<file path="src/rtl/ham_pkg.sv">
// rtl/ham_pkg.sv - shared widths, syndrome codes, FSM states and syndrome helper for ham_rx_ctrl
package ham_pkg;
    localparam int CW_W      = 14;
    localparam int PCM_W     = 8;
    localparam int NIB_CW_W  = 7;
    localparam int CNT_W     = 16;
    localparam int BIT_CNT_W = $clog2(CW_W);

    localparam logic [2:0] SYN_D3 = 3'b111;
    localparam logic [2:0] SYN_D2 = 3'b110;
    localparam logic [2:0] SYN_D1 = 3'b101;
    localparam logic [2:0] SYN_D0 = 3'b011;
    localparam logic [2:0] SYN_P2 = 3'b100;
    localparam logic [2:0] SYN_P1 = 3'b010;
    localparam logic [2:0] SYN_P0 = 3'b001;

    typedef enum logic [1:0] {IDLE, SHIFT, DECODE, HOLD} rx_state_t;

    // Half-codeword layout: [6:3] = d3..d0, [2:0] = p2..p0
    function automatic logic [2:0] ham_syn7(input logic [NIB_CW_W-1:0] cw);
        logic [2:0] syn;
        syn[2] = cw[2] ^ cw[6] ^ cw[5] ^ cw[4];
        syn[1] = cw[1] ^ cw[6] ^ cw[5] ^ cw[3];
        syn[0] = cw[0] ^ cw[6] ^ cw[4] ^ cw[3];
        return syn;
    endfunction

    function automatic logic syn_is_data(input logic [2:0] syn);
        return (syn == SYN_D3) || (syn == SYN_D2) || (syn == SYN_D1) || (syn == SYN_D0);
    endfunction
endpackage

</file>
<file path="src/rtl/ham_rx_ctrl_decode.sv">
// rtl/ham_rx_ctrl_decode.sv - combinational (7,4)x2 Hamming decoder, single-bit correction per half
module ham_rx_ctrl_decode
    import ham_pkg::*;
(
    input  logic [CW_W-1:0]  cw,
    output logic [PCM_W-1:0] data
);
    function automatic logic [3:0] fix7(input logic [NIB_CW_W-1:0] half);
        logic [3:0] flip;
        case (ham_syn7(half))
            SYN_D3:                         flip = 4'b1000;
            SYN_D2:                         flip = 4'b0100;
            SYN_D1:                         flip = 4'b0010;
            SYN_D0:                         flip = 4'b0001;
            SYN_P2, SYN_P1, SYN_P0, 3'b000: flip = 4'b0000;
            default:                        flip = 4'b0000;
        endcase
        return half[6:3] ^ flip;
    endfunction

    assign data = {fix7(cw[CW_W-1:NIB_CW_W]), fix7(cw[NIB_CW_W-1:0])};
endmodule

</file>
<file path="src/rtl/ham_rx_ctrl.sv">
// rtl/ham_rx_ctrl.sv - Hamming receive frame controller; define HAM_RX_ERR_CNT_EN to enable err_cnt
module ham_rx_ctrl
    import ham_pkg::*;
(
    input  logic             clk,
    input  logic             rst_n,
    input  logic             bit_in,
    input  logic             bit_vld,
    input  logic             frm_sync,
    output logic [PCM_W-1:0] pcm_data,
    output logic             pcm_vld,
    input  logic             pcm_rdy,
    output logic             pcm_corr,
    output logic             ovf,
    output logic             sync_slip,
    output logic [CNT_W-1:0] err_cnt
);
    rx_state_t            state, state_nxt;
    logic [CW_W-2:0]      shift_reg;
    logic [BIT_CNT_W-1:0] bit_cnt;
    logic [CW_W-1:0]      cap_reg;
    logic [PCM_W-1:0]     dec_data;
    logic                 bit_take, word_done, word_take, slip, dec_corr;

    assign bit_take  = bit_vld && (state != IDLE || frm_sync);
    assign slip      = bit_take && frm_sync && (bit_cnt != '0);
    assign word_done = bit_take && !frm_sync && (bit_cnt == BIT_CNT_W'(CW_W - 1));
    // A finished word is only kept if the capture register is free or being drained now
    assign word_take = word_done && (state == SHIFT || (state == HOLD && pcm_rdy));
    assign dec_corr  = syn_is_data(ham_syn7(cap_reg[CW_W-1:NIB_CW_W])) ||
                       syn_is_data(ham_syn7(cap_reg[NIB_CW_W-1:0]));

    ham_rx_ctrl_decode u_decode (
        .cw   (cap_reg),
        .data (dec_data)
    );

    always_ff @(posedge clk or negedge rst_n) begin
        if (!rst_n) begin
            state <= IDLE;
        end else begin
            state <= state_nxt;
        end
    end

    always_comb begin
        state_nxt = state;
        pcm_vld   = 1'b0;
        case (state)
            IDLE:   if (bit_vld && frm_sync) state_nxt = SHIFT;
            SHIFT:  if (word_take) state_nxt = DECODE;
            DECODE: state_nxt = HOLD;
            HOLD: begin
                pcm_vld = 1'b1;
                if (word_take)    state_nxt = DECODE;
                else if (pcm_rdy) state_nxt = SHIFT;
            end
            default: state_nxt = IDLE;
        endcase
    end

    always_ff @(posedge clk or negedge rst_n) begin
        if (!rst_n) begin
            shift_reg <= '0;
            bit_cnt   <= '0;
            cap_reg   <= '0;
            pcm_data  <= '0;
            pcm_corr  <= 1'b0;
            ovf       <= 1'b0;
            sync_slip <= 1'b0;
        end else begin
            // The counter alone decides where a word starts, so the shifter never needs clearing
            if (bit_take) begin
                shift_reg <= {shift_reg[CW_W-3:0], bit_in};
                if (frm_sync)
                    bit_cnt <= BIT_CNT_W'(1);
                else if (word_done)
                    bit_cnt <= '0;
                else
                    bit_cnt <= bit_cnt + 1'b1;
            end
            if (word_take)
                cap_reg <= {shift_reg, bit_in};
            if (state == DECODE) begin
                pcm_data <= dec_data;
                pcm_corr <= dec_corr;
            end
            if (word_done && state == HOLD && !pcm_rdy)
                ovf <= 1'b1;
            sync_slip <= slip;
        end
    end

`ifdef HAM_RX_ERR_CNT_EN
    always_ff @(posedge clk or negedge rst_n) begin
        if (!rst_n) begin
            err_cnt <= '0;
        end else if (pcm_vld && pcm_rdy && pcm_corr && err_cnt != '1) begin
            err_cnt <= err_cnt + 1'b1;
        end
    end
`else
    assign err_cnt = '0;
`endif
endmodule

</file>
<file path="config.mk">
export PLATFORM = asap7
export DESIGN_NAME = ham_rx_ctrl
export DESIGN_NICKNAME = d
export VERILOG_FILES = /design/src/rtl/ham_pkg.sv /design/src/rtl/ham_rx_ctrl_decode.sv /design/src/rtl/ham_rx_ctrl.sv
export SDC_FILE = /design/constraint.sdc
export NUM_CORES = 1
export LEC_CHECK = 0
export ABC_CLOCK_PERIOD_IN_PS = 480
export BUFFER_PORTS_ARGS = -buffer_cell BUFx3_ASAP7_75t_R
export CORE_ASPECT_RATIO = 1.75
export CORE_MARGIN = 1
export CORE_UTILIZATION = 38
export CORNER = WC
export DETAILED_ROUTE_END_ITERATION = 16
export HOLD_SLACK_MARGIN = 8.0
export SLEW_MARGIN = 20
export SYNTH_ARGS = -nofsm -noshare
export SYNTH_HDL_FRONTEND = slang
export SYNTH_SLANG_ARGS = --single-unit
</file>
<file path="constraint.sdc">
# times in ps, capacitances in fF
create_clock -name clk -period 480 [get_ports clk]
set_input_delay 0 -clock clk [delete_from_list [all_inputs] [get_ports clk]]
set_output_delay 0 -clock clk [all_outputs]
set_load 3 [all_outputs]
</file>
==> results of run 1 <==
==> path summary, 6_finish.rpt <==
path | end | slack [ps]
min in group asynchronous | ovf | 29
worst max register to register | state[0] | 54
worst max-delay path | state[0] | 54
worst min-delay path | bit_cnt[2] | 13
worst min register to register | ovf | 82
max in group asynchronous | shift_reg[10] | 406
==> where the power goes <==
group          leakage, µW  switching, µW  internal [µW]
sequential           0.114           12.5           85.2
combinational        0.319           40.7           36.2
clock               0.0159           27.5           26.4
total                0.448           80.7            148
==> stage by stage <==
step           power (µW)  utilization  worst slack, ps  hold WS (ps)
2_1_floorplan       166.0            -            74.90        -28.25
3_3_place_gp        172.8       0.4323            58.51         38.52
3_5_place_dp        173.7       0.4323            52.88         38.97
4_1_cts             229.5       0.4552            52.59         10.34
5_1_grt             235.7       0.4552            32.54         13.25
6_report            228.9       0.4552            54.41         13.18
==> area by class of cell <==
cell class	instances	area, µm²
Fill cell	507	53.38
Multi-Input combinational cell	152	17.60
Sequential cell	44	16.68
Timing Repair Buffer	38	3.091
Tap cell	96	2.799
Tie cell	60	2.624
Inverter	20	0.8748
Clock buffer	7	0.8602
Clock inverter	1	0.07290
==> timing repair <==
item	in CTS	in global routing
hold endpoints to repair	54	0
setup buffers	0	0
hold buffers	17	0
==> tightest hold or removal path, delay by kind of cell <==
| kind | cells | cell delay (ps) |
|---|---|---|
| buffers and inverters | 3 | 82 |
| AND/OR/NAND/NOR | 2 | 40 |
==> cells by family (layout without fill, tap and decap cells) <==
family,after synthesis,count (layout),share of synthesized area
AO/OA/AOI/OAI,57,57,0.1689
AND/OR/NAND/NOR,69,69,0.1765
XOR/XNOR,26,26,0.1128
other,2,60,0.002278
buffers and inverters,57,66,0.1052
flip-flops,44,44,0.4343
==> routing by layer <==
metal,wire [µm],vias up
M4,37,25
M2,183,1258
M3,377,87
M7,0,-
M5,30,0
M6,0,0
M1,-,908
==> cell usage in the layout, fill, tap and decap left out, drive strengths merged, types with 3 or more instances in the layout <==
cell	count
OR5	9
AND3	9
NOR2	3
AND2	13
AO21	12
NAND2	13
TIELO	16
OA211	9
INV	21
TIEHI	44
XOR2	9
OA21	4
AOI21	25
BUF	45
XNOR2	17
DFFASRHQN	44
AND4	18
==> flow_metrics.tcl, run 1 <==
set metrics [dict create \
    max-slew-margin-rel 0.5959 \
    r2r-start "state[0]" \
    synth_cell_types 28 \
    cts_sinks 44 \
    finalHoldViolCount 0 \
    cp_slowest_cell "DFFASRHQNx1" \
    syn_area_um2 38.40 \
    final_area_um2 44.60 \
    required_ps 539 \
    critPathMaxFanout 15 \
    htree_num_levels 2 \
    hp-start "frm_sync" \
    fin_setup_tns_ps 0 \
    min_period_ps 425.6 \
    critPathLaunchType "register" \
    path_class "register to register" \
    synth_seq_cells 44 \
    worst_clock_skew_ps 5.651 \
    worst_ep_arrival_time_ps 485 \
    postSynthAreaPerCell_um2 0.1506 \
    ff2ff_path_depth 5 \
    cp-startpoint "state[0]" \
    synthFlopType "DFFASRHQNx1" \
    cts_inserted_buffers 5 \
    port_buffers 17 \
    area_delta_synth_final_pct 16.13 \
    die_h_um 15.30 \
    drt_iter0_drc 36 \
    cp_common_cell "OA21x2" \
    p_leak_uw 0.4482 \
    busiest_layer "M3" \
    hold_path.class "primary input to register" \
    grtUsagem4 0.01459 \
    grt_pass1_vias 2264 \
    powerDensity_mw_per_mm2 5133 \
    cp_num_cells 5 \
    ys_top_cells_by_count "DFFASRHQNx1, AOI21x1, BUFx2, INVx1, AND4x1" \
    path_cells "BUFx2 -> INVx1 -> OA21x2 -> NAND3x2 -> OA21x2" \
    grt.overflow.total 0 \
    status "complete, no violations" \
    finalWeightedCongestion 0.5450 \
    clkLatencyLatePin_ps 82 \
    syn_inst 255 \
    synthTopCellsByArea "DFFASRHQNx1, AOI21x1, XNOR2x1" \
    synth_top_area_share 0.4343 \
    synth_top_area_cell "DFFASRHQNx1" \
    clk_pin_slew_ps 37 \
    n_antenna_cell 0 \
    place_inst 393 \
    min_path_cells 5 \
    vdd_drop_max_mv 1.527 \
    first_pass_iters 3 \
    row_count 48 \
    cts_tree "done" \
    critPathCaptureType "register" \
    cpPeakStageDelay_ps 97 \
    initial_core_util 0.3920 \
    grt_pass1_wl_mm 1.059 \
    clockRootBuffer "BUFx4" \
    fmax_mhz 2350 \
    fin_nets 327 \
    seq_area_frac_synth 0.4343 \
    die-width_um 9.599 \
    routed_wl_um 628 \
    drt.antenna.violating_nets 0 \
    largest_reg_flops 14 \
    cp_top_family "compound AO/OA/AOI/OAI gates" \
    m3_usage 0.1372 \
    fin_crit_sh 0.8866 \
    clockBufferDepth 2 \
    cap_violations 0 \
    drive_gt1_frac 0.2795 \
    gr-usage-m2 0.09409 \
    ios 34 \
    worst_pin_slew_ps 129.3 \
    finalSetupViolCount 0 \
    drc 0 \
    ys_async_sr_fraction 1.000 \
    core-area_um2 97.98 \
    crit_buf_inv 2 \
    yosysMostFrequentCell "DFFASRHQNx1" \
    wl_per_cell_um 1.502 \
    rsz0062_at_grt "false" \
    vias 2278 \
    dieArea_um2 146.8 \
    dp_hpwl_um 492.6 \
    grt_max_degree 45 \
    routed_via_density 5.450 \
    place_area_um2 42.35 \
    synth_warnings 1 \
    slew_viol_final 0 \
    track_usage 0.05721 \
    fin_cells 418 \
]
Power figures use the tool's default switching activity.
==> run 2, diff against run 1 <==
--- a/config.mk
+++ b/config.mk
@@ -14,3 +14,2 @@
 export DETAILED_ROUTE_END_ITERATION = 16
-export HOLD_SLACK_MARGIN = 8.0
 export SLEW_MARGIN = 20
==> constraint.sdc (replaced) <==
# times in ps, capacitances in fF
create_clock -name clk -period 480 [get_ports clk]
set_input_delay 96 -clock clk [delete_from_list [all_inputs] [get_ports clk]]
set_output_delay 96 -clock clk [all_outputs]
set_load 3 [all_outputs]
==> run 2 against run 1 <==
  * Cell count decreased by 4.1%
  * Power decreased by 3.0%
  * Via count increased by 0.97%
  * Combinational power decreased by 4.0%
==> flow_metrics.tcl, run 2 (synthesized netlist as in run 1, its figures left out) <==
set metrics [dict create \
    cap_violations 0 \
    n_antenna_cell 0 \
    critPathLaunchType "register" \
    drt.antenna.violating_nets 0 \
    r2r_end "state[0]" \
    finalHoldViolCount 0 \
    path_class "register to register" \
    critPathCaptureType "register" \
    track_usage 0.05742 \
    fin_setup_tns_ps 0 \
    finalWeightedCongestion 0.5424 \
    swShare 0.3556 \
    clockRootBuffer "BUFx4" \
    die-width_um 9.599 \
    cts_tree "done" \
    dieArea_um2 146.8 \
    r2r-start "state[0]" \
    hold_path.class "primary input to register" \
    area_delta_synth_final_pct 12.49 \
    layout.cells.most_common_list "DFFASRHQNx1, TIEHIx1, AOI21x1" \
    drive_gt1_frac 0.2393 \
    finalSetupViolCount 0 \
    worst_clock_skew_ps 5.173 \
    post-route-util 0.4409 \
    clk_pin_slew_ps 36 \
    clockBufferDepth 2 \
    slew_viol_final 0 \
    cts_resized 0 \
    routed_wl_um 629 \
    critPathMaxFanout 15 \
    htree_num_levels 2 \
    ff2ff_path_depth 5 \
    routed_via_density 5.736 \
    status "complete, no violations" \
    worst_ep_arrival_time_ps 483 \
    fmax_mhz 2353 \
    row_count 48 \
    rsz0062_at_grt "false" \
    cts_setup_buffers 0 \
    max-slew-margin-rel 0.3582 \
    min_path_cells 2 \
    grt_max_degree 45 \
    first_pass_iters 2 \
    worst_pin_slew_ps 205.4 \
    port_buffers 17 \
    cts_sinks 44 \
    cts_inserted_buffers 5 \
    fin_crit_sh 0.8852 \
    comb_power_share 0.334 \
    required_ps 538 \
    drc 0 \
    hp-start "bit_in" \
    p_switching_uw 78.95 \
    p_seq_frac 0.441 \
    postCtsHoldBufs 0 \
    core-area_um2 97.98 \
    initial_core_util 0.3920 \
    grt.overflow.total 0 \
    powerDensity_mw_per_mm2 5140 \
    p_leak_uw 0.4285 \
    total_power_uw 222.1 \
    vias 2300 \
    clkPwrFrac 0.226 \
    drt_iter0_drc 46 \
    regToRegSetupSlack_ps 55 \
    hold_end "shift_reg[0]" \
    die_h_um 15.30 \
    clkLatencyLatePin_ps 82 \
    intPower_uw 142.7 \
    grt_pass1_wl_mm 1.060 \
    dp_hpwl_um 492.2 \
    fin_nets 310 \
    grt_pass1_vias 2306 \
    min_period_ps 424.9 \
    vdd_drop_max_mv 1.560 \
    ios 34 \
    largest_reg_flops 14 \
    wl_per_cell_um 1.569 \
]
-- run 2: cell types whose count changed in the layout (fill, tap and decap cells not counted) --
cell    change
BUFx2      -15
BUFx3       +1
BUFx6f      -1
BUFx8       -1
INVx3       -1
-- run 2: per-layer routing --
layer	wire length, µm	vias to the layer above	global-route usage
M2	182	1298	0.09207
M7	0	-	0
M5	28	0	0.02780
M1	-	876	-
M4	43	25	0.01602
M6	0	0	0
M3	375	101	0.1395
-- run 2: how the worst max path moves through the flow --
stage	startpoint	endpoint	slack (ps)	cells after the start
floorplan	cap_reg[13]	pcm_data[6]	75	5
global placement	state[0]	state[0]	58	5
detailed placement	state[0]	state[0]	53	5
CTS	state[0]	state[0]	52	5
global route	state[0]	state[0]	32	5
finish	state[0]	state[0]	55	5
-- run 2: power by group through the flow --
stage / Combinational, µW / Clock [µW] / Sequential (µW)
floorplan: 68.3 / 0 / 97.8
global placement: 72.7 / 0 / 100
detailed placement: 73.4 / 0 / 100
CTS: 73.5 / 51.1 / 98.1
global route: 77.7 / 53.0 / 99.0
finish: 74.1 / 50.1 / 97.9
-- run 2: metrics by stage --
step                worst slack (ps)  instances  instance area (µm²)  hold WS [ps]
floorplan                      74.90        313                40.94         67.75
global placement               57.85        393                42.37         81.60
detailed placement             53.33        393                42.37         82.69
CTS                            52.30        401                43.20         39.66
global route                   31.89        401                43.20         38.22
finish                         55.09        401                43.20         41.93
-- run 2: area by class of cell --
class / count / area [µm²]
Timing Repair Buffer: 21 / 1.793
Tie cell: 60 / 2.624
Fill cell: 511 / 54.78
Tap cell: 96 / 2.799
Inverter: 20 / 0.8748
Clock buffer: 8 / 0.8311
Multi-Input combinational cell: 152 / 17.60
Sequential cell: 44 / 16.68
-- run 2: worst max-delay path: stages, from the launching register on --
cell and delay (ps):
DFFASRHQNx1 96, BUFx2 65, INVx1 37, OA21x2 60
NAND3x2 86, OA21x2 53
==> run 3, diff against run 2 <==
CTS_BUF_LIST = BUFx4_ASAP7_75t_R   (was default)
RECOVER_POWER = 100   (was default)
SLEW_MARGIN = 10   (was 20)
==> run 3 against run 2 <==
  * Routed wire length is 0.16% higher
  * Via count is 0.17% higher
  * Global-route usage hardly changed
  * Die area stayed put
  * First-iteration DRC count is 8.7% lower
  * Final area is 0.57% lower
  * Combinational power hardly changed
  * Core utilization is 0.25 points lower
  * Critical path depth stayed put
==> flow_metrics.tcl, run 3 (synthesized netlist as in run 1, its figures left out) <==
set metrics [dict create \
    regToRegSetupSlack_ps 55 \
    cts_sinks 44 \
    grt_pass1_vias 2313 \
    powerDensity_mw_per_mm2 5116 \
    wl_m3_um 373 \
    worst_pin_slew_ps 298.2 \
    worst_ep_arrival_time_ps 484 \
    clockRootBuffer "BUFx4" \
    rsz0062_at_grt "false" \
    grt_pass1_wl_mm 1.060 \
    cts_inserted_buffers 5 \
    holdWs_ps 41.66 \
    drc 0 \
    path_cells "BUFx2 -> INVx1 -> OA21x2 -> NAND3x2 -> OA21x2" \
    swShare 0.3608 \
    worst_clock_skew_ps 5.013 \
    p_switching_uw 79.28 \
    drt.antenna.violating_nets 0 \
    clockBufferDepth 2 \
    grt_max_degree 45 \
    clk_pin_slew_ps 36 \
    n_antenna_cell 0 \
    port_buffers 17 \
    clkPwrFrac 0.218 \
    ios 34 \
    m4_length_um 40 \
    die-width_um 9.599 \
    vias 2304 \
    routed_via_density 5.746 \
    cts_tree "done" \
    cpPeakStageDelay_ps 96 \
    wl_m2_um 187 \
    cp_slowest_cell "DFFASRHQNx1" \
    p_leak_uw 0.4143 \
    fmax_mhz 2351 \
    hold_end "shift_reg[0]" \
    min_path_cells 2 \
    fill_cells 516 \
    grt.overflow.total 0 \
    max-slew-margin-rel 0.06811 \
    die_h_um 15.30 \
    dieArea_um2 146.8 \
    fin_nets 310 \
    path_class "register to register" \
    cp_common_cell "OA21x2" \
    slew_viol_final 0 \
    hp-start "bit_in" \
    fin_cells 401 \
    htree_num_levels 2 \
    cts_setup_buffers 0 \
    finalSetupViolCount 0 \
    cp_top_family "compound AO/OA/AOI/OAI gates" \
    fin_crit_sh 0.8863 \
    status "complete, no violations" \
    first_pass_iters 4 \
    ff2ff_path_depth 5 \
    vdd_drop_max_mv 1.365 \
    required_ps 539 \
    layout.cells.most_common_list "DFFASRHQNx1, TIEHIx1, AOI21x1" \
    area_delta_synth_final_pct 11.84 \
    cts_resized 0 \
    track_usage 0.05737 \
    drive_gt1_frac 0.2393 \
    finalWeightedCongestion 0.5424 \
    post-route-util 0.4384 \
    min_period_ps 425.4 \
    finalHoldViolCount 0 \
    dp_hpwl_um 492.2 \
    cap_violations 0 \
    fin_setup_tns_ps 0 \
    postCtsHoldBufs 0 \
    place_inst 393 \
    critPathCaptureType "register" \
    routed_wl_um 630 \
    crit_buf_inv 2 \
    r2r-start "state[0]" \
    critPathMaxFanout 15 \
    critPathLaunchType "register" \
    row_count 48 \
    core-area_um2 97.98 \
    r2r_end "state[0]" \
    wl_per_cell_um 1.571 \
    p_seq_frac 0.446 \
    intPower_uw 140.0 \
    clkLatencyLatePin_ps 82 \
    drt_iter0_drc 42 \
    initial_core_util 0.3920 \
    largest_reg_flops 14 \
    comb_power_share 0.336 \
    hold_path.class "primary input to register" \
]
[run 3: per-layer routing]
layer	track usage	part of all wire	vias to the layer above
M7	0	0	-
M6	0	0	0
M2	0.09260	0.30	1294
M3	0.1388	0.59	107
M5	0.02780	0.046	0
M4	0.01602	0.063	26
M1	-	-	877
[run 3: final cells by class]
type / count / area, µm² / area share
tie cells: 60 / 2.624 / 0.06110
clock buffers: 7 / 0.7144 / 0.01663
repair buffers: 21 / 1.604 / 0.03734
flip-flops and latches: 44 / 16.68 / 0.3883
clock inverters: 1 / 0.05832 / 0.001358
multi-input cells: 152 / 17.60 / 0.4097
inverters: 20 / 0.8748 / 0.02037
well taps: 96 / 2.799 / 0.06517
[run 3: stage by stage]
step / total power, µW / setup WS, ps / instance area [µm²]
6_report: 219.7 / 54.58 / 42.95
5_1_grt: 227.1 / 31.70 / 42.95
4_1_cts: 220.6 / 52.13 / 43.14
3_5_place_dp: 173.7 / 53.33 / 42.37
3_3_place_gp: 172.8 / 57.85 / 42.37
2_1_floorplan: 166.0 / 74.90 / 40.94
[run 3: worst max path at each step]
stage	start	to	slack [ps]	cells after the start
floorplan	cap_reg[13]	pcm_data[6]	75	5
global placement	state[0]	state[0]	58	5
detailed placement	state[0]	state[0]	53	5
CTS	state[0]	state[0]	52	5
global route	state[0]	state[0]	32	5
finish	state[0]	state[0]	55	5
[run 3: power by group through the flow]
stage | combinational [µW] | sequential, µW | clock, µW
3_5_place_dp | 73.4 | 100 | 0
2_1_floorplan | 68.3 | 97.8 | 0
4_1_cts | 73.5 | 98.1 | 49.0
6_report | 73.9 | 97.9 | 47.9
3_3_place_gp | 72.7 | 100 | 0
5_1_grt | 77.4 | 99.0 | 50.6
